### src/rtl/video_frame_sink_pkg.sv
// Shared video-core types: pixel stream record, frame geometry and sink FSM states.
package video_frame_sink_pkg;

    localparam int unsigned HSize = 640;
    localparam int unsigned VSize = 480;
    localparam int unsigned Rw    = 4;   // width of each colour channel
    localparam int unsigned HcW   = 10;
    localparam int unsigned VcW   = 10;

    // One pixel of the daisy-chain stream; start marks pixel (0,0).
    typedef struct packed {
        logic           start;
        logic [HcW-1:0] hc;
        logic [VcW-1:0] vc;
        logic [Rw-1:0]  r;
        logic [Rw-1:0]  g;
        logic [Rw-1:0]  b;
    } vga_frame_t;

    typedef enum logic [1:0] {
        StSync,
        StFill,
        StRun
    } sink_state_t;

endpackage

### src/rtl/video_frame_sink_if.sv
// Pixel stream handshake between the last chain stage (master) and the frame sink (slave).
interface video_frame_sink_if;
    import video_frame_sink_pkg::*;

    logic       source_vld;
    vga_frame_t source_frame;
    logic       stall;

    modport master (output source_vld, output source_frame, input stall);
    modport slave  (input source_vld, input source_frame, output stall);

endinterface

### src/rtl/video_sink_fifo.sv
// Synchronous FIFO with a 1-bit tag lane, registered read data and a same-cycle flush.
// A push coinciding with flush is kept as the sole entry of the emptied FIFO.
module video_sink_fifo #(
    parameter int unsigned DW    = 12,
    parameter int unsigned Depth = 16,
    localparam int unsigned AW   = $clog2(Depth),
    localparam int unsigned CW   = AW + 1
) (
    input  logic          clk,
    input  logic          rst,
    input  logic          push_i,
    input  logic          pop_i,
    input  logic          flush_i,
    input  logic          tag_i,
    input  logic [DW-1:0] din_i,
    output logic [DW-1:0] dout_o,
    output logic          head_tag_o,
    output logic [CW-1:0] count_o,
    output logic          full_o,
    output logic          empty_o
);

    logic [DW:0]   mem_q [Depth];
    logic [AW-1:0] wr_ptr_q, rd_ptr_q, wr_addr;
    logic [CW-1:0] count_q;
    logic [DW-1:0] dout_q;
    logic          wr_en, rd_en;

    assign full_o     = (count_q == CW'(Depth));
    assign empty_o    = (count_q == '0);
    assign wr_en      = push_i & (flush_i | ~full_o);
    assign rd_en      = pop_i & ~empty_o;
    assign wr_addr    = flush_i ? '0 : wr_ptr_q;
    // Tag of the entry the next pop will return, for checks before popping.
    assign head_tag_o = mem_q[rd_ptr_q][DW];
    assign dout_o     = dout_q;
    assign count_o    = count_q;

    // Pointer and occupancy tracking; flush restarts both pointers at 0.
    always_ff @(posedge clk) begin
        if (rst) begin
            wr_ptr_q <= '0;
            rd_ptr_q <= '0;
            count_q  <= '0;
        end else if (flush_i) begin
            wr_ptr_q <= wr_en ? AW'(1) : '0;
            rd_ptr_q <= '0;
            count_q  <= CW'(wr_en);
        end else begin
            wr_ptr_q <= wr_ptr_q + AW'(wr_en);
            rd_ptr_q <= rd_ptr_q + AW'(rd_en);
            count_q  <= count_q + CW'(wr_en) - CW'(rd_en);
        end
    end

    // Storage array, no reset needed.
    always_ff @(posedge clk) begin
        if (wr_en) begin
            mem_q[wr_addr] <= {tag_i, din_i};
        end
    end

    // Registered read port, holds between pops.
    always_ff @(posedge clk) begin
        if (rst) begin
            dout_q <= '0;
        end else if (rd_en) begin
            dout_q <= mem_q[rd_ptr_q][DW-1:0];
        end
    end

endmodule

### src/rtl/video_frame_sink.sv
// Terminal sink of the video chain: buffers the pixel stream, applies backpressure and
// replays pixels to the sync controller aligned on the frame start.
// Optional build macro: VIDEO_FRAME_SINK_STATS_EN enables the saturating underflow counter.
module video_frame_sink
    import video_frame_sink_pkg::*;
#(
    parameter int unsigned FifoDepth  = 16,
    parameter int unsigned AfullThres = FifoDepth - 3,
    parameter int unsigned Prefill    = FifoDepth / 2
) (
    input  logic                 clk,
    input  logic                 rst,
    video_frame_sink_if.slave    src_if,
    input  logic                 pixel_req_i,
    input  logic                 sync_start_i,
    output logic [Rw-1:0]        vga_r_o,
    output logic [Rw-1:0]        vga_g_o,
    output logic [Rw-1:0]        vga_b_o,
    output logic                 resync_err_o,
    output logic [15:0]          underflow_cnt_o
);

    localparam int unsigned CntW  = $clog2(FifoDepth) + 1;
    localparam int unsigned DataW = 3 * Rw;

    sink_state_t      state_q, state_d;
    logic             stall_q, show_q, err_q;
    logic             push, push_eff, wr_ok, pop, flush;
    logic             underflow, misalign, overflow;
    logic [CntW-1:0]  count, cnt_next;
    logic             full, empty, head_tag;
    logic [DataW-1:0] data_in, data_out;

    assign data_in = {src_if.source_frame.r, src_if.source_frame.g, src_if.source_frame.b};

    video_sink_fifo #(
        .DW    (DataW),
        .Depth (FifoDepth)
    ) u_fifo (
        .clk        (clk),
        .rst        (rst),
        .push_i     (push_eff),
        .pop_i      (pop),
        .flush_i    (flush),
        .tag_i      (src_if.source_frame.start),
        .din_i      (data_in),
        .dout_o     (data_out),
        .head_tag_o (head_tag),
        .count_o    (count),
        .full_o     (full),
        .empty_o    (empty)
    );

    // Next state, FIFO control and error events.
    always_comb begin
        push      = src_if.source_vld & ~stall_q &
                    ((state_q != StSync) | src_if.source_frame.start);
        pop       = 1'b0;
        flush     = 1'b0;
        underflow = 1'b0;
        misalign  = 1'b0;
        state_d   = state_q;
        unique case (state_q)
            StSync: flush = 1'b1;
            StFill: begin
                if (pixel_req_i && sync_start_i && (count >= CntW'(Prefill))) begin
                    pop     = 1'b1;
                    state_d = StRun;
                end
            end
            StRun: begin
                if (pixel_req_i) begin
                    if (empty) begin
                        underflow = 1'b1;
                        flush     = 1'b1;
                        state_d   = StSync;
                    end else begin
                        pop = 1'b1;
                        if (head_tag ^ sync_start_i) begin
                            misalign = 1'b1;
                            flush    = 1'b1;
                            state_d  = StSync;
                        end
                    end
                end
            end
            default: state_d = StSync;
        endcase
        // While flushing only a frame-start pixel survives; it restarts the fill.
        push_eff = push & (~flush | src_if.source_frame.start);
        if (flush && push_eff) begin
            state_d = StFill;
        end
        wr_ok    = push_eff & (flush | ~full);
        overflow = push_eff & full & ~flush;
        cnt_next = flush ? CntW'(wr_ok) : count + CntW'(wr_ok) - CntW'(pop);
    end

    // FSM state plus registered stall, output-enable and sticky error.
    always_ff @(posedge clk) begin
        if (rst) begin
            state_q <= StSync;
            stall_q <= 1'b0;
            show_q  <= 1'b0;
            err_q   <= 1'b0;
        end else begin
            state_q <= state_d;
            stall_q <= (cnt_next >= CntW'(AfullThres));
            if (state_d != StRun) begin
                show_q <= 1'b0;
            end else if (pixel_req_i) begin
                show_q <= pop;
            end
            if (underflow || misalign || overflow) begin
                err_q <= 1'b1;
            end
        end
    end

`ifdef VIDEO_FRAME_SINK_STATS_EN
    logic [15:0] uf_cnt_q;

    // Saturating count of underflow events.
    always_ff @(posedge clk) begin
        if (rst) begin
            uf_cnt_q <= '0;
        end else if (underflow && (uf_cnt_q != 16'hffff)) begin
            uf_cnt_q <= uf_cnt_q + 16'd1;
        end
    end

    assign underflow_cnt_o = uf_cnt_q;
`else
    assign underflow_cnt_o = '0;
`endif

    assign src_if.stall = stall_q;
    assign resync_err_o = err_q;
    assign vga_r_o      = show_q ? data_out[3*Rw-1:2*Rw] : '0;
    assign vga_g_o      = show_q ? data_out[2*Rw-1:Rw]   : '0;
    assign vga_b_o      = show_q ? data_out[Rw-1:0]      : '0;

endmodule

### src/flat_wrapper.sv
// flat-port wrapper written by rule: the top's interface ports become plain ports
module video_frame_sink_flat import video_frame_sink_pkg::*;
#(
    parameter int unsigned FifoDepth  = 16,
    parameter int unsigned AfullThres = FifoDepth - 3,
    parameter int unsigned Prefill    = FifoDepth / 2
)
  (clk, rst, pixel_req_i, sync_start_i, vga_r_o, vga_g_o, vga_b_o, resync_err_o, underflow_cnt_o, src_if_source_vld, src_if_source_frame, src_if_stall);
  video_frame_sink_if src_if_i ();
  input  logic clk;
  input  logic rst;
  input  logic pixel_req_i;
  input  logic sync_start_i;
  output logic [Rw-1:0] vga_r_o;
  output logic [Rw-1:0] vga_g_o;
  output logic [Rw-1:0] vga_b_o;
  output logic resync_err_o;
  output logic [15:0] underflow_cnt_o;
  input wire logic [$bits(src_if_i.source_vld)-1:0] src_if_source_vld;
  input wire logic [$bits(src_if_i.source_frame)-1:0] src_if_source_frame;
  output wire logic [$bits(src_if_i.stall)-1:0] src_if_stall;
  assign src_if_i.source_vld = src_if_source_vld;
  assign src_if_i.source_frame = src_if_source_frame;
  assign src_if_stall = src_if_i.stall;
  video_frame_sink #(.FifoDepth(FifoDepth), .AfullThres(AfullThres), .Prefill(Prefill)) u_core (.clk(clk), .rst(rst), .src_if(src_if_i), .pixel_req_i(pixel_req_i), .sync_start_i(sync_start_i), .vga_r_o(vga_r_o), .vga_g_o(vga_g_o), .vga_b_o(vga_b_o), .resync_err_o(resync_err_o), .underflow_cnt_o(underflow_cnt_o));
endmodule
### config.mk
export PLATFORM = ihp-sg13g2
export DESIGN_NAME = video_frame_sink_flat
export DESIGN_NICKNAME = d
export VERILOG_FILES = /design/src/rtl/video_frame_sink_pkg.sv /design/src/rtl/video_frame_sink_if.sv /design/src/rtl/video_sink_fifo.sv /design/src/rtl/video_frame_sink.sv /design/src/flat_wrapper.sv
export SDC_FILE = /design/constraint.sdc
export NUM_CORES = 1
export LEC_CHECK = 0
export BUFFER_PORTS_ARGS = -buffer_cell sg13g2_buf_2
export CORE_MARGIN = 20
export CORE_UTILIZATION = 40
export CTS_BUF_LIST = sg13g2_buf_4
export DETAILED_ROUTE_END_ITERATION = 8
export PLACE_DENSITY = 0.58
export SLEW_MARGIN = 30
export SYNTH_ARGS = -nofsm -noshare
export SYNTH_HDL_FRONTEND = slang
export SYNTH_SLANG_ARGS = --single-unit
### constraint.sdc
create_clock -name clk -period 5.1 [get_ports clk]
set_clock_uncertainty 0.05 [all_clocks]
set_input_delay 0.51 -clock clk [delete_from_list [all_inputs] [get_ports clk]]
set_output_delay 0.51 -clock clk [all_outputs]
set_load 0.02 [all_outputs]
### ihp-sg13g2_excerpts/config.mk
# From ihp-sg13g2/config.mk (excerpt)
# The design's config.mk overrides what is set with ?=.
export DONT_USE_CELLS += \
sg13g2_lgcp_1 \
sg13g2_sighold \
sg13g2_slgcp_1 \
sg13g2_dfrbp_2
export CORE_MARGIN ?= 17.5
export PLACE_DENSITY ?= 0.65
export MIN_ROUTING_LAYER    ?= Metal2
export MAX_ROUTING_LAYER    ?= Metal5
### ihp-sg13g2_excerpts/tech.lef
# From ihp-sg13g2/lef/sg13g2_tech.lef (excerpt)
LAYER Metal1
  TYPE ROUTING ;
  DIRECTION HORIZONTAL ;
  PITCH 0.42 ;
  WIDTH 0.16 ;
END Metal1
LAYER Metal2
  TYPE ROUTING ;
  DIRECTION VERTICAL ;
  PITCH 0.48 ;
  WIDTH 0.20 ;
END Metal2
LAYER Metal3
  TYPE ROUTING ;
  DIRECTION HORIZONTAL ;
  PITCH 0.42 ;
  WIDTH 0.20 ;
END Metal3
LAYER Metal4
  TYPE ROUTING ;
  DIRECTION VERTICAL ;
  PITCH 0.48 ;
  WIDTH 0.20 ;
END Metal4
LAYER Metal5
  TYPE ROUTING ;
  DIRECTION HORIZONTAL ;
  PITCH 0.42 ;
  WIDTH 0.20 ;
END Metal5
# From ihp-sg13g2/lef/sg13g2_stdcell.lef (excerpt)
SITE CoreSite
  CLASS CORE ;
  SIZE 0.48 BY 3.78 ;
END CoreSite
### ihp-sg13g2_excerpts/setRC.tcl
# From ihp-sg13g2/setRC.tcl (excerpt)
# Resistance in kohm and capacitance in pF, per um of wire. Final timing uses extracted values instead.
set_layer_rc -layer Metal2 -resistance 2.53519E-03 -capacitance 1.69121E-04
set_layer_rc -layer Metal3 -resistance 1.54329E-03 -capacitance 1.82832E-04
set_layer_rc -layer Metal4 -resistance 6.31424E-04 -capacitance 1.66454E-04
set_layer_rc -layer Metal5 -resistance 6.84051E-04 -capacitance 8.57431E-05
set_wire_rc -signal -resistance 2.07259E-03 -capacitance 1.73072E-04
set_wire_rc -clock -resistance 2.48603E-03 -capacitance 1.44812E-04
### ihp-sg13g2_excerpts/cells.lib
/* Parts of the Liberty data used for synthesis and timing (excerpt, values as in the source).
   Cells: for some kinds of gate, the type with the most total area after synthesis (run 1). Some
   cells of the worst setup path after layout (run 1) are included. Some of that path's arcs have
   their delay table, with only the index points near the path's slews and loads. Other cells,
   attributes and tables are omitted. */
/* ihp-sg13g2/lib/sg13g2_stdcell_typ_1p20V_25C.lib */
library (sg13g2_stdcell_typ_1p20V_25C) {
  delay_model : table_lookup;
  capacitive_load_unit (1,pf);
  leakage_power_unit : "1pW";
  time_unit : "1ns";
  voltage_unit : "1V";
  nom_temperature : 25;
  nom_voltage : 1.2;
  operating_conditions (sg13g2_stdcell_typ_1p20V_25C) {
    process : 1;
    temperature : 25;
    voltage : 1.2;
  }
  lu_table_template (TIMING_DELAY_7x7ds1) {
    variable_1 : input_net_transition;
    variable_2 : total_output_net_capacitance;
  }
  cell (sg13g2_a21oi_1) {
    area : 9.072;
    cell_leakage_power : 114.477;
    pin (Y) {
      direction : "output";
      function : "!((A1*A2)+B1)";
    }
    pin (A1) {
      direction : "input";
      capacitance : 0.00301392;
      rise_capacitance : 0.00298592;
      fall_capacitance : 0.00304192;
    }
    pin (A2) {
      direction : "input";
      capacitance : 0.00304949;
      rise_capacitance : 0.00309582;
      fall_capacitance : 0.00300316;
    }
    pin (B1) {
      direction : "input";
      capacitance : 0.00287829;
      rise_capacitance : 0.0029488;
      fall_capacitance : 0.00280779;
    }
  }
  cell (sg13g2_buf_1) {
    area : 7.2576;
    cell_leakage_power : 110.317;
    pin (X) {
      direction : "output";
      function : "A";
      timing () {
        related_pin : "A";
        timing_sense : positive_unate;
        timing_type : combinational;
        cell_rise (TIMING_DELAY_7x7ds1) {
          index_1 ("0.0966, 0.174, 0.3294, 0.6408, 1.263");
          index_2 ("0.0648, 0.108");
          values ( \
            "0.26469, 0.385024", \
            "0.286279, 0.406452", \
            "0.317797, 0.437829", \
            "0.363637, 0.483223", \
            "0.429152, 0.5489" \
          );
        }
      }
    }
    pin (A) {
      direction : "input";
      capacitance : 0.00226339;
      rise_capacitance : 0.00229273;
      fall_capacitance : 0.00223405;
    }
  }
  cell (sg13g2_dfrbpq_1) {
    area : 48.9888;
    cell_leakage_power : 510.516;
    pin (Q) {
      direction : "output";
      function : "IQ";
      timing () {
        related_pin : "CLK";
        timing_sense : non_unate;
        timing_type : rising_edge;
        cell_rise (TIMING_DELAY_7x7ds1) {
          index_1 ("0.0186, 0.0966");
          index_2 ("0.0234, 0.039, 0.0648");
          values ( \
            "0.221556, 0.264872, 0.336742", \
            "0.259702, 0.303134, 0.374646" \
          );
        }
      }
    }
    pin (CLK) {
      direction : "input";
      capacitance : 0.00276968;
      rise_capacitance : 0.00296935;
      fall_capacitance : 0.00253673;
    }
    pin (D) {
      direction : "input";
      capacitance : 0.00141962;
      rise_capacitance : 0.00140953;
      fall_capacitance : 0.00142972;
    }
    pin (RESET_B) {
      direction : "input";
      capacitance : 0.00508666;
      rise_capacitance : 0.00509659;
      fall_capacitance : 0.00507838;
    }
    ff (IQ,IQN) {
      clear : "RESET_B'";
      clocked_on : "CLK";
      next_state : "D";
    }
  }
  cell (sg13g2_mux2_1) {
    area : 18.144;
    cell_leakage_power : 246.339;
    pin (X) {
      direction : "output";
      function : "(!S*A0)+(S*A1)";
    }
    pin (A0) {
      direction : "input";
      capacitance : 0.00278055;
      rise_capacitance : 0.00282301;
      fall_capacitance : 0.00273808;
    }
    pin (A1) {
      direction : "input";
      capacitance : 0.00288461;
      rise_capacitance : 0.0029269;
      fall_capacitance : 0.00284232;
    }
    pin (S) {
      direction : "input";
      capacitance : 0.00505031;
      rise_capacitance : 0.00509659;
      fall_capacitance : 0.00500403;
    }
  }
  cell (sg13g2_mux4_1) {
    area : 38.1024;
    pin (X) {
      direction : "output";
      function : "(A0*(!S0*!S1))+(A1*(S0*!S1))+(A2*(!S0*S1))+(A3*(S0*S1))";
      timing () {
        related_pin : "A2";
        timing_sense : positive_unate;
        timing_type : combinational;
        cell_fall (TIMING_DELAY_7x7ds1) {
          index_1 ("0.0186, 0.0966");
          index_2 ("0.001, 0.0234");
          values ( \
            "0.169884, 0.250933", \
            "0.201829, 0.282889" \
          );
        }
      }
    }
    pin (A0) {
      direction : "input";
      capacitance : 0.0027824;
      rise_capacitance : 0.00282588;
      fall_capacitance : 0.00273892;
    }
    pin (A1) {
      direction : "input";
      capacitance : 0.00275974;
      rise_capacitance : 0.00280055;
      fall_capacitance : 0.00271894;
    }
    pin (A2) {
      direction : "input";
      capacitance : 0.00278105;
      rise_capacitance : 0.0028228;
      fall_capacitance : 0.0027393;
    }
    pin (A3) {
      direction : "input";
      capacitance : 0.00284281;
      rise_capacitance : 0.00288339;
      fall_capacitance : 0.00280222;
    }
    pin (S0) {
      direction : "input";
      capacitance : 0.00824878;
      rise_capacitance : 0.00983066;
      fall_capacitance : 0.0066669;
    }
    pin (S1) {
      direction : "input";
      capacitance : 0.00501805;
      rise_capacitance : 0.0050733;
      fall_capacitance : 0.0049628;
    }
  }
  cell (sg13g2_nand2_1) {
    area : 7.2576;
    cell_leakage_power : 81.2456;
    pin (Y) {
      direction : "output";
      function : "!(A*B)";
    }
    pin (A) {
      direction : "input";
      capacitance : 0.00288593;
      rise_capacitance : 0.00292764;
      fall_capacitance : 0.00284422;
    }
    pin (B) {
      direction : "input";
      capacitance : 0.00297812;
      rise_capacitance : 0.00309603;
      fall_capacitance : 0.0028602;
    }
  }
  cell (sg13g2_nand4_1) {
    area : 10.8864;
    pin (Y) {
      direction : "output";
      function : "!(A*B*C*D)";
      timing () {
        related_pin : "C";
        timing_sense : negative_unate;
        timing_type : combinational;
        cell_fall (TIMING_DELAY_7x7ds1) {
          index_1 ("0.0186, 0.0966, 0.174");
          index_2 ("0.0234, 0.039");
          values ( \
            "0.257114, 0.379621", \
            "0.287102, 0.410026", \
            "0.31317, 0.436788" \
          );
        }
      }
    }
    pin (A) {
      direction : "input";
      capacitance : 0.00287103;
      rise_capacitance : 0.00290247;
      fall_capacitance : 0.00283958;
    }
    pin (B) {
      direction : "input";
      capacitance : 0.00301034;
      rise_capacitance : 0.00310698;
      fall_capacitance : 0.00291369;
    }
    pin (C) {
      direction : "input";
      capacitance : 0.00302907;
      rise_capacitance : 0.00313842;
      fall_capacitance : 0.00291972;
    }
    pin (D) {
      direction : "input";
      capacitance : 0.00299934;
      rise_capacitance : 0.00312127;
      fall_capacitance : 0.00287742;
    }
  }
  cell (sg13g2_o21ai_1) {
    area : 9.072;
    pin (Y) {
      direction : "output";
      function : "!((A1+A2)*B1)";
      timing () {
        related_pin : "A2";
        timing_sense : negative_unate;
        timing_type : combinational;
        cell_rise (TIMING_DELAY_7x7ds1) {
          index_1 ("0.0186, 0.0966, 0.174");
          index_2 ("0.001, 0.0234, 0.039");
          values ( \
            "0.0584838, 0.216364, 0.323736", \
            "0.0878974, 0.251992, 0.359716", \
            "0.108542, 0.286795, 0.394957" \
          );
        }
      }
    }
    pin (A1) {
      direction : "input";
      capacitance : 0.00337155;
      rise_capacitance : 0.00346418;
      fall_capacitance : 0.00327892;
    }
    pin (A2) {
      direction : "input";
      capacitance : 0.0033406;
      rise_capacitance : 0.00352754;
      fall_capacitance : 0.00315366;
    }
    pin (B1) {
      direction : "input";
      capacitance : 0.00320963;
      rise_capacitance : 0.00329962;
      fall_capacitance : 0.00311964;
    }
  }
}
Word level (Yosys, flattened, before mapping)
Memory sizes are Yosys's and may differ from the RTL's. A register that Yosys moved wholly into a read port is not among the register bits.
Cells that the tools add are included.
{ "classes": {"addsub": 5, "order_cmp": 2, "n_mux": 31, "n_eq_ne": 4, "n_bitwise": 15, "n_reduce_logical": 10} }
{ "ops": {"columns": ["cell", "count"], "rows": [
  ["4-bit 2-to-1 mux", 6],
  ["1-bit 2-to-1 mux", 16],
  ["5-bit by 4-bit >= comparator with 1-bit output (second input constant)", 2],
  ["2-bit 2-to-1 mux", 5],
  ["5-bit by 1-bit subtractor with 5-bit output", 2],
  ["4-bit by 1-bit adder with 4-bit output", 2],
  ["1-bit AND", 7],
  ["2-bit one-hot mux with 3 select lines", 1],
  ["5-bit by 1-bit adder with 5-bit output", 1],
  ["5-bit equality test (second input constant)", 1],
  ["5-bit zero test", 1],
  ["5-bit 2-to-1 mux", 1],
  ["1-bit NOT", 4],
  ["1-bit one-hot mux with 2 select lines", 2],
  ["2-bit OR reduction", 2],
  ["1-bit logical AND", 3],
  ["1-bit OR", 3],
  ["2-bit by 1-bit equality test with 1-bit output (second input constant)", 1],
  ["2-bit equality test (second input constant)", 1],
  ["2-bit zero test", 1],
  ["1-bit logical OR", 2],
  ["2-bit inequality test (second input constant)", 1],
  ["2-bit nonzero test", 1],
  ["1-bit bitwise XOR", 1]
]} }
{ "word_totals": {"ram_bits": 208, "regBits": 30, "wordCells": 77, "input_bits": 38, "mem_count": 1} }
{ "memory_table": {"columns": ["memory", "depth", "width", "rd", "rd_ports_with_merged_regs", "wr", "line_no", "text"], "rows": [
  ["u_core.u_fifo.mem_q", 16, 13, 1, 1, 1, "video_sink_fifo.sv:23", "logic [DW:0] mem_q [Depth];"]
]} }

Longest topological paths before layout
Gate-level depths: netlist (run 1).
{ "depth": {"word_depth": 13, "mapped_depth": 13} }

Hierarchy
From an unflattened synthesis (run 1), not the netlist that was laid out.
{ "unflattened": {"hier_cells": 888, "area_unflattened_um2": 21322.5} }
{ "modules_own_cells": {"columns": ["mod", "cells_per_inst", "instances", "seq_area_each_um2", "area_each_um2"], "rows": [
  ["video_sink_fifo", 779, 1, 11414.4, 20114.1],
  ["video_frame_sink", 109, 1, 244.9, 1208.3]
]} }

Worst setup path after synthesis (run 1)
OpenSTA, ideal clock, no wires.
{ "synth_path": {"kind": "reg-to-reg", "from": "register, netlist name u_core.u_fifo.rd_ptr_q[1]", "to": "memory u_core.u_fifo.mem_q[4][10] (netlist bit)", "synth_period_minus_slack_ns": 2.062, "required_time_ns": 4.928, "t_arrival_ns": 1.890, "path_slack_ns": 3.038, "stages_incl_launch_ff": 12, "path_buffers": 4, "path_cell_list": "dfrbpq_1 buf_1 mux4_1 xor2_1 o21ai_1 a21o_1 buf_8 nand4_1 buf_2 nor3_2 buf_8 mux2_1"} }
{ "synth_rtl": {"columns": ["element", "line_no"], "rows": [
  ["end, declared", "video_sink_fifo.sv:23"]
]} }

The excerpt's cells in the synthesized netlist (run 1)
{ "synth_cells_by_type": {"columns": ["lib_cell", "count", "area_um2"], "rows": [
  ["dfrbpq_1", 238, 11659.3],
  ["mux2_1", 209, 3792.1],
  ["mux4_1", 65, 2476.7],
  ["buf_1", 74, 537.1],
  ["nand2_1", 39, 283.0],
  ["a21oi_1", 22, 199.6],
  ["o21ai_1", 11, 99.8],
  ["nand4_1", 8, 87.1],
  ["other types (24)", 126, 1422.5],
  ["total", 792, 20557.1]
]} }

Slew, load and delay along the final worst setup path (run 1)
Extracted parasitics: loads include the wires, and delays are computed at the effective capacitance, not at the whole load.
{ "layout_launch": {"kind": "reg-to-reg", "launch_clock_arrival_ns": 0.3799} }
{ "layout_arcs": {"columns": ["lib_cell", "pins", "edges", "wire_delay_in_ns", "input_slew_ns", "load_pF", "cell_delay_ns", "out_arrival_ns"], "rows": [
  ["dfrbpq_1", "CLK -> Q", "rise -> rise", 0.0000, 0.0440, 0.0347, 0.2650, 0.6449],
  ["buf_1", "A -> X", "rise -> rise", 0.0003, 0.1460, 0.0677, 0.2848, 0.9300],
  ["buf_1", "A -> X", "rise -> rise", 0.0016, 0.2797, 0.0732, 0.3304, 1.2619],
  ["mux4_1", "S1 -> X", "rise -> fall", 0.0010, 0.3016, 0.0081, 0.2128, 1.4758],
  ["mux4_1", "A2 -> X", "fall -> fall", 0.0001, 0.0559, 0.0168, 0.2421, 1.7180],
  ["xor2_1", "B -> X", "fall -> fall", 0.0004, 0.0845, 0.0076, 0.1258, 1.8441],
  ["o21ai_1", "A2 -> Y", "fall -> rise", 0.0000, 0.0725, 0.0224, 0.2338, 2.0779],
  ["a21o_1", "A2 -> X", "rise -> rise", 0.0002, 0.2484, 0.0332, 0.2600, 2.3382],
  ["nand4_1", "C -> Y", "rise -> fall", 0.0004, 0.1435, 0.0264, 0.3263, 2.6649],
  ["nor3_2", "C -> Y", "fall -> rise", 0.0002, 0.3156, 0.0693, 0.4684, 3.1336],
  ["buf_1", "A -> X", "rise -> rise", 0.0006, 0.4710, 0.0958, 0.4232, 3.5574],
  ["mux2_1", "S -> X", "rise -> fall", 0.0022, 0.3927, 0.0041, 0.2420, 3.8015]
]} }
{ "layout_capture": {"t_arrival_ns": 3.8016, "required_time_ns": 5.3147, "path_slack_ns": 1.5131} }

==> run_results.csv, run 1 <==
group,metric,value,unit
status,run_status,"completed",
critical_path,worst-path-max-fanout,8,
global_route,grt_start_max_net_pins,9,
cells_and_area,share_of_layout_cells_above_drive_strength_1,9.868,%
logic_synthesis,ys_seq_elements,238,
logic_synthesis,synth_flop_cell,"dfrbpq_1",
cells_and_area,num_antenna_cells,0,
clocking,clock-sinks,238,
sta,final_max_slew_violation_count,0,
worst_hold_path,timing.hold.worst.class,"flip-flop to flip-flop",
cells_and_area,multi_input_area,7940,sq um
critical_path,crit_path_leading_delay_family,"buffers and inverters",
global_route,global_route.overflow_total,0,
floorplanning,fp.dieW,266.7,um
power,total_power_density_per_cell_area,162.6,nW/um^2
clocking,cts-root-buf,"buf_4",
clocking,insertion_delay,0.40,ns
place,place.port_buffers,31,
global_route,first_global_vias,7154,
logic_synthesis,yosysSeqAreaShare,56.72,%
floorplanning,die_height,266.7,um
sta,timing_worst_slew_pin_value,0.7322,ns
critical_path,critical_path_buf_inv_count,3,
clocking,cts_resized,0,
floorplanning,dieArea,71130,sq um
clocking,postCtsSetupBuffers,0,
detailed_routing,wl,35.42,mm
clocking,cts-buffers-inserted,52,
global_route,grt_usage,6.543,%
cells_and_area,synthToLayoutAreaGrowth,13.24,%
detailed_routing,wire_length_per_cell_after_detailed_routing,31.20,um
sta,setup-violations-final,0,
critical_path,critical_path.startpoint_type,"flip-flop",
floorplanning,initial_utilization,40.77,%
detailed_routing,drt_drc_violations_left,0,
cells_and_area,final.fill_count,2856,
global_route,first_pass_grt_wire_length,53.39,mm
logic_synthesis,post_synthesis_instance_area,20560,sq um
sta,timing.final.crit_share,70.33,%
cells_and_area,layout.core_utilization,46.17,%
cells_and_area,commonest_non_fill_non_tap_cells_in_the_layout,"dfrbpq_1 (238), tiehi (238), mux2_1 (209)",
detailed_routing,dr.pass1.iters,4,
sta,timing.final.crit_period,3.587,ns
critical_path,cp_max_stage_delay,0.47,ns
critical_path,crit_path_cell_trace,"buf_1 -> buf_1 -> mux4_1 -> mux4_1 -> xor2_1 -> o21ai_1 -> a21o_1 -> nand4_1 -> nor3_2 -> buf_1 -> mux2_1",
logic_synthesis,synth-warning-count,1,
critical_path,cp_required,5.31,ns
sta,slew_headroom,70.80,%
critical_path,ff2ff_setup_slack,1.51,ns
detailed_routing,drtIter0Drc,233,
sta,number_of_max_fanout_violations_in_the_final_report,0,
detailed_routing,route.vias.total,6447,
global_route,antenna_found_initial,0,
clocking,tritoncts,"built",
clocking,h-tree-depth,3,
critical_path,critical-path-slowest-cell,"nor3_2",
power,worst_ir_drop_on_vdd,1.108,mV
critical_path,criticalPathCategory,"flip-flop to flip-flop",
critical_path,critical_path_arrival,3.80,ns
power,power.leakage,1802,nW
logic_synthesis,post_synthesis_cells,792,
detailed_routing,routed_antenna_nets,0,
place,detailed_place_hpwl,25.20,mm
floorplanning,area_of_the_core,50420,sq um
sta,setup_repair_after_global_routing_missed_its_margin,"no",
detailed_routing,route.detailed.vias_per_inst,5.680,
critical_path,timing.critical_path.mode_cell,"buf_1",
floorplanning,top_level_ports,68,
sta,final_hold_viol_count,0,
logic_synthesis,syn_avg_cell_area,25.96,sq um
critical_path,endpoint_kind,"flip-flop",
sta,achievable-frequency,278.8,MHz
clocking,cts_max_path_buffers,3,
logic_synthesis,yosysUniqueCellTypes,32,
sta,setup_tns,0,ns
floorplanning,floorplan.tapcells,0,
clocking,clkSlewWorstSetupHoldPaths,0.05,ns
cells_and_area,sequential_standard_cell_area,11660,sq um
floorplanning,std_cell_rows,59,
place,gpl.final_weighted_congestion,0.5097,
clocking,cts-hold-fix-buffers,0,
run,cap_viol_max_count,0,
cells_and_area,finish.net_count,1143,
## Yosys cell counts, types with 4 or more instances
cell,count,area (sq um)
dfrbpq_1,238,11660
mux2_1,209,3792
buf_1,74,537.1
mux4_1,65,2477
nand2_1,39,283.0
a21oi_1,22,199.6
and2_1,16,145.2
nor2_1,16,116.1
nor2_2,11,119.8
o21ai_1,11,99.79
buf_4,9,130.6
buf_8,8,188.7
nand2b_1,8,72.58
nand4_1,8,87.09
buf_2,6,54.43
inv_1,6,32.66
xnor2_1,6,87.09
xor2_1,6,87.09
nor2b_1,5,45.36
and3_1,4,50.80
## layout make-up
| type | instances | area share (%) |
|---|---|---|
| clock buffers | 57 | 3.554 |
| multi-input cells | 449 | 34.11 |
| inverters | 6 | 0.1403 |
| repair buffers | 104 | 3.492 |
| flip-flops and latches | 238 | 50.09 |
| tie cells | 254 | 7.919 |
| clock inverters | 27 | 0.7015 |
## registers in the layout, indices dropped and copies added, names as in the netlist
name                    cells
u_core.u_fifo.mem_q       208
u_core.show_q               1
u_core.resync_err_o         1
u_core.u_fifo.count_o       5
u_core.u_fifo.dout_o       12
u_core.u_fifo.wr_ptr_q      4
u_core.u_fifo.rd_ptr_q      4
u_core.state_q              2
u_core.src_if.stall         1
## power by group
group          total (mW)  internal, mW  switching [mW]
combinational       0.232         0.120           0.112
sequential           2.65          2.62          0.0275
clock               0.903         0.429           0.472
total                3.78          3.17           0.612
## worst paths after layout
kind                                   from                   endpoint  cells after the start
setup / recovery  u_core.u_fifo.rd_ptr_q[3]  u_core.u_fifo.mem_q[4][1]                     11
hold / removal          u_core.resync_err_o        u_core.resync_err_o                      2
setup reg to reg  u_core.u_fifo.rd_ptr_q[3]  u_core.u_fifo.mem_q[4][1]                     11
hold reg to reg         u_core.resync_err_o        u_core.resync_err_o                      2
## routing by layer
layer | vias up | track usage, % | routed length (um)
Metal3 | 24 | 11.37 | 17160
Metal2 | 2919 | 15.16 | 18180
Metal4 | 0 | 0 | 82
Metal5 | - | 0 | 0
Metal1 | 3504 | - | -
## tightest hold or removal path, cell delays in order (launching register included)
cell and delay [ns]:
dfrbpq_1 0.19, a21oi_1 0.05, nor2_1 0.03
## logic make-up after synthesis
group	Yosys count	synth area share, %
mux	274	30.49
buf+inv	103	4.590
xor+xnor	12	0.8473
compound gates	38	1.774
other cells	2	0.07061
flops	238	56.72
simple gates	125	5.508
## metrics by stage
stage / hold slack (ns) / instances / setup slack [ns] / power [mW] / area, sq um
floorplan: 0.2220 / 1044 / 3.038 / 2.854 / 22390
detailed placement: 0.2323 / 1051 / 1.460 / 2.918 / 22290
finish: 0.2394 / 1135 / 1.513 / 3.784 / 23280
CTS: 0.2360 / 1135 / 1.449 / 3.800 / 23280
global placement: 0.2308 / 1051 / 1.479 / 2.917 / 22290
global route: 0.2195 / 1135 / 1.229 / 3.906 / 23280
Note: power is estimated with default switching activity, not from simulation.
==> run 2, diff against run 1 <==
==> constraint.sdc (replaced) <==
create_clock -name clk -period 3.5 [get_ports clk]
set_clock_uncertainty 0.05 [all_clocks]
set_input_delay 0.35 -clock clk [delete_from_list [all_inputs] [get_ports clk]]
set_output_delay 0.35 -clock clk [all_outputs]
set_load 0.02 [all_outputs]
==> run 2 against run 1 <==
Compared with the run above: worst hold slack got worse by 0.15 ns; critical path depth fell by 1; largest cell class unchanged; core utilization rose by 0.27 points; largest power group unchanged; sequential power rose by 46%.
==> run_results.csv, run 2 (same netlist as run 1, synthesis figures left out) <==
group,metric,value,unit
power,total_power_density_per_cell_area,234.9,nW/um^2
critical_path,crit_path_leading_delay_family,"simple AND/OR/NAND/NOR gates",
sta,setup-violations-final,0,
clocking,insertion_delay,0.39,ns
detailed_routing,route.vias.total,6489,
cells_and_area,commonest_non_fill_non_tap_cells_in_the_layout,"dfrbpq_1 (238), tiehi (238), mux2_1 (209)",
detailed_routing,dr.pass1.iters,4,
detailed_routing,route.detailed.vias_per_inst,5.687,
cells_and_area,synthToLayoutAreaGrowth,13.90,%
power,power.leakage,1800,nW
cells_and_area,num_antenna_cells,0,
clocking,h-tree-depth,3,
global_route,antenna_found_initial,0,
clocking,postCtsSetupBuffers,0,
critical_path,cp_max_stage_delay,0.36,ns
detailed_routing,wire_length_per_cell_after_detailed_routing,31.07,um
critical_path,critical_path_buf_inv_count,2,
status,run_status,"completed",
sta,finalHoldWorstSlack,0.08966,ns
clocking,clkSlewWorstSetupHoldPaths,0.05,ns
clocking,cts_max_path_buffers,3,
critical_path,crit_path_launch,"u_core.u_fifo.rd_ptr_q[3]",
detailed_routing,routed_antenna_nets,0,
global_route,first_pass_grt_wire_length,54.01,mm
sta,timing.final.crit_period,2.920,ns
floorplanning,fp.dieW,266.7,um
detailed_routing,drtIter0Drc,208,
power,worst_ir_drop_on_vdd,1.793,mV
sta,timing_worst_slew_pin_value,0.6914,ns
global_route,global_route.overflow_total,0,
cells_and_area,finish.net_count,1152,
clocking,cts-root-buf,"buf_4",
critical_path,cp_required,3.72,ns
floorplanning,top_level_ports,68,
place,gpl.final_weighted_congestion,0.5095,
floorplanning,floorplan.tapcells,0,
detailed_routing,wl,35.45,mm
place,place.port_buffers,31,
cells_and_area,reg_with_most_ffs,"u_core.u_fifo.mem_q",
critical_path,rr_startpoint,"u_core.u_fifo.rd_ptr_q[3]",
run,cap_viol_max_count,0,
global_route,first_global_vias,7198,
sta,achievable-frequency,342.5,MHz
power,finalPower,5.500,mW
cells_and_area,share_of_layout_cells_above_drive_strength_1,10.78,%
critical_path,endpoint_kind,"flip-flop",
worst_hold_path,hp-start,"rst",
critical_path,criticalPathCategory,"flip-flop to flip-flop",
place,detailed_place_hpwl,25.49,mm
global_route,grt_usage,6.629,%
critical_path,worst-path-max-fanout,8,
sta,setup_tns,0,ns
critical_path,critical_path.startpoint_type,"flip-flop",
sta,number_of_max_fanout_violations_in_the_final_report,0,
floorplanning,initial_utilization,40.77,%
sta,timing.final.crit_share,83.43,%
sta,final_max_slew_violation_count,0,
critical_path,crit_path_cell_trace,"buf_2 -> mux4_1 -> mux4_1 -> xor2_1 -> o21ai_1 -> a21o_1 -> nand4_1 -> nor3_2 -> buf_2 -> mux2_1",
critical_path,critical_path_arrival,3.14,ns
sta,setup_repair_after_global_routing_missed_its_margin,"no",
floorplanning,area_of_the_core,50420,sq um
clocking,cts_resized,0,
global_route,grt_start_max_net_pins,9,
clocking,cts-buffers-inserted,53,
floorplanning,std_cell_rows,59,
clocking,clock-sinks,238,
detailed_routing,drt_drc_violations_left,0,
floorplanning,die_height,266.7,um
cells_and_area,number_of_flip_flops_in_the_largest_register,208,
sta,slew_headroom,72.43,%
critical_path,critical-path-slowest-cell,"nand4_1",
clocking,cts-hold-fix-buffers,0,
sta,final_hold_viol_count,0,
worst_hold_path,timing.hold.worst.class,"input pin to flip-flop",
floorplanning,dieArea,71130,sq um
clocking,tritoncts,"built",
run 2: cell types whose count changed in the layout (fill, tap and decap cells not counted), sizes merged:
cell / change
buf: +8
inv: -2
run 2: stage by stage:
stage / worst slack (ns) / utilization [%] / instance area (sq um) / cells
3_5_place_dp: 0.5681 / 44.51 / 22440 / 1059
5_1_grt: 0.2829 / 46.44 / 23410 / 1141
3_3_place_gp: 0.5905 / 44.51 / 22440 / 1059
4_1_cts: 0.5412 / 46.44 / 23410 / 1141
6_report: 0.5799 / 46.44 / 23410 / 1141
2_1_floorplan: 1.438 / - / 22390 / 1044
run 2: area by class of cell:
class	count	area [sq um]
Tie cell	254	1843
Timing Repair Buffer	112	965.3
Fill cell	2826	27010
Clock buffer	57	827.4
Sequential cell	238	11660
Multi-Input combinational cell	449	7940
Clock inverter	25	147.0
Inverter	6	32.66
run 2: worst paths after layout:
check,end,cells after the start,slack [ns]
min,u_core.u_fifo.dout_o[0],2,0.09
max,u_core.u_fifo.mem_q[8][3],10,0.58
min reg2reg,u_core.resync_err_o,2,0.24
max reg2reg,u_core.u_fifo.mem_q[8][3],10,0.58
run 2: report_power, final:
| group | total, mW | internal [mW] | switching (mW) |
|---|---|---|---|
| clock network | 1.30 | 0.622 | 0.677 |
| registers | 3.86 | 3.82 | 0.0372 |
| logic | 0.341 | 0.176 | 0.165 |
run 2: routing by layer:
metal   routed length, um  vias to the layer above  GRT usage [%]
Metal3              17130                       38          11.63
Metal5                 37                        -              0
Metal1                  -                     3513              -
Metal4                147                        4              0
Metal2              18130                     2934          15.22
run 2: worst register-to-register path, stage delays in order, from the launching register on:
cell and delay [ns]:
dfrbpq_1 0.32, buf_2 0.22, mux4_1 0.18, mux4_1 0.24, xor2_1 0.13, o21ai_1 0.24, a21o_1 0.27, nand4_1 0.36
nor3_2 0.34, buf_2 0.26, mux2_1 0.19
==> run 3, diff against run 2 <==
==> constraint.sdc (replaced) <==
create_clock -name clk -period 2.89 [get_ports clk]
set_clock_uncertainty 0.05 [all_clocks]
set_input_delay 0.289 -clock clk [delete_from_list [all_inputs] [get_ports clk]]
set_output_delay 0.289 -clock clk [all_outputs]
set_load 0.02 [all_outputs]
==> run 3 against run 2 <==
Compared with the run above: critical path depth shrank 1; cell area grew 0.50%; register-to-register slack lost 0.40 ns; first-iteration DRC count shrank 4.3%; sequential cell count is the same; die area is the same; critical endpoint is now u_core.u_fifo.mem_q[13][2]; fmax grew 7.7%; critical path type unchanged; combinational power grew 21%; largest power group unchanged; setup slack lost 0.40 ns; non-clock buffer count grew 7.
==> run_results.csv, run 3 (same netlist as run 1, synthesis figures left out) <==
group,metric,value,unit
critical_path,timing.critical_path.mode_cell,"mux4_1",
cells_and_area,layoutNonFillerInstCount,1147,
global_route,grt_start_max_net_pins,9,
cells_and_area,sequential_standard_cell_area,11660,sq um
power,netSwitchingPower,1.060,mW
power,cell_internal_pwr,5.596,mW
detailed_routing,wire_length_per_cell_after_detailed_routing,30.79,um
cells_and_area,synthToLayoutAreaGrowth,14.47,%
power,power.share.clock,23.6,%
clocking,cts-buffers-inserted,52,
cells_and_area,finish.net_count,1158,
sta,number_of_max_fanout_violations_in_the_final_report,0,
floorplanning,initial_utilization,40.77,%
place,gpl.final_weighted_congestion,0.5100,
detailed_routing,wl,35.32,mm
global_route,top_usage_layer,"Metal2",
clocking,cts_max_path_buffers,3,
sta,setup-violations-final,0,
cells_and_area,share_of_layout_cells_above_drive_strength_1,10.55,%
sta,setup_repair_after_global_routing_missed_its_margin,"no",
floorplanning,fp.dieW,266.7,um
floorplanning,die_height,266.7,um
sta,timing_worst_slew_pin_value,0.4164,ns
clocking,clock-sinks,238,
place,place.port_buffers,31,
cells_and_area,final.fill_count,2856,
global_route,grt_usage,6.611,%
critical_path,cp_required,3.10,ns
power,total_power_density_per_cell_area,282.9,nW/um^2
global_route,grt.metal4_usage,0.006021,%
power,power.leakage,1789,nW
cells_and_area,number_of_flip_flops_in_the_largest_register,208,
critical_path,criticalPathCategory,"flip-flop to flip-flop",
clocking,cts-root-buf,"buf_4",
power,p_sw_share,15.93,%
power,finalPower,6.658,mW
cells_and_area,num_antenna_cells,0,
sta,final_max_slew_violation_count,0,
detailed_routing,drt_drc_violations_left,0,
sta,timing.final.crit_share,93.81,%
sta,achievable-frequency,368.9,MHz
power,worst_ir_drop_on_vdd,3.281,mV
cells_and_area,multi_input_area,7940,sq um
global_route,global_route.overflow_total,0,
sta,timing.final.crit_period,2.711,ns
sta,slew_headroom,83.39,%
critical_path,worst-path-max-fanout,7,
sta,final_hold_viol_count,0,
power,combinationalPowerShare,6.2,%
sta,finalHoldWorstSlack,0.06073,ns
critical_path,critical_path_arrival,2.92,ns
global_route,grtUsagemetal2,15.31,%
clocking,clkSlewWorstSetupHoldPaths,0.05,ns
cells_and_area,reg_with_most_ffs,"u_core.u_fifo.mem_q",
global_route,first_global_vias,7237,
clocking,cts_resized,0,
floorplanning,top_level_ports,68,
global_route,first_pass_grt_wire_length,53.89,mm
detailed_routing,drtIter0Drc,199,
floorplanning,dieArea,71130,sq um
detailed_routing,dr.pass1.iters,4,
critical_path,endpoint_kind,"flip-flop",
cells_and_area,commonest_non_fill_non_tap_cells_in_the_layout,"dfrbpq_1 (238), tiehi (238), mux2_1 (209)",
floorplanning,area_of_the_core,50420,sq um
clocking,postCtsSetupBuffers,0,
floorplanning,floorplan.tapcells,0,
critical_path,critical_path.startpoint_type,"flip-flop",
global_route,use_metal3,11.48,%
place,post-place-cells,1063,
cells_and_area,final_design_area_no_fill,23530,sq um
critical_path,critical-path-slowest-cell,"nor2_2",
run,cap_viol_max_count,0,
clocking,cts-hold-fix-buffers,0,
detailed_routing,routed_antenna_nets,0,
worst_hold_path,timing.hold.worst.class,"input pin to flip-flop",
critical_path,crit_path_cell_trace,"mux4_1 -> mux4_1 -> xor2_1 -> o21ai_1 -> a21o_1 -> nand4_1 -> nor2_2 -> buf_2 -> mux2_1",
clocking,tritoncts,"built",
place,dpl_cell_area,22510,sq um
power,seq_power_share,70.2,%
status,run_status,"completed",
critical_path,cp_max_stage_delay,0.37,ns
detailed_routing,route.vias.total,6477,
sta,setup_tns,0,ns
clocking,h-tree-depth,3,
global_route,antenna_found_initial,0,
detailed_routing,route.detailed.vias_per_inst,5.647,
clocking,insertion_delay,0.39,ns
floorplanning,std_cell_rows,59,
place,detailed_place_hpwl,25.57,mm
==> run 3: changes by cell type in the layout (fill, tap and decap cells not counted), sizes merged <==
cell / change
buf: +4
inv: -1
dlygate4sd3: +3
==> run 3: critical path: cells and delay by family (launching register included) <==
| kind | cells | cell delay [ns] |
|---|---|---|
| mux | 3 | 0.75 |
| simple gates | 2 | 0.69 |
| compound gates | 2 | 0.38 |
| flops | 1 | 0.35 |
| buf+inv | 1 | 0.25 |
| xor+xnor | 1 | 0.13 |
==> run 3: layout make-up <==
type	instances	area share (%)
sequential	238	49.55
tie	254	7.834
multi-input combinational	449	33.74
clock buffer	57	3.516
timing repair buffer	119	4.603
clock inverter	24	0.6169
inverter	6	0.1388
==> run 3: worst paths after layout <==
path,startpoint,end,slack [ns],cells after the start
min,src_if_source_frame[7],u_core.u_fifo.mem_q[15][7],0.06,2
min reg2reg,u_core.resync_err_o,u_core.resync_err_o,0.24,2
max,u_core.u_fifo.rd_ptr_q[2],u_core.u_fifo.mem_q[13][2],0.18,9
max reg2reg,u_core.u_fifo.rd_ptr_q[2],u_core.u_fifo.mem_q[13][2],0.18,9
==> run 3: power by group through the flow <==
stage                     clock (mW)  combinational [mW]  sequential [mW]
after floorplan                    0               0.321             4.72
after global placement             0               0.411             4.73
after detailed placement           0               0.411             4.74
after CTS                       1.60               0.414             4.67
after global routing            1.74               0.458             4.68
final                           1.57               0.411             4.67
==> run 3: per-layer routing <==
metal / vias up / routed length, um / part of all wire (%)
Metal1: 3531 / - / -
Metal2: 2907 / 18140 / 51
Metal3: 39 / 16890 / 48
Metal4: 0 / 282 / 0.80
Metal5: - / 0 / 0
==> run 3: through the flow <==
step	utilization, %	setup WS, ns
global placement	44.64	0.2167
detailed placement	44.64	0.2020
CTS	46.57	0.1962
floorplan	-	0.8280
finish	46.67	0.1790
global route	46.67	0.03193
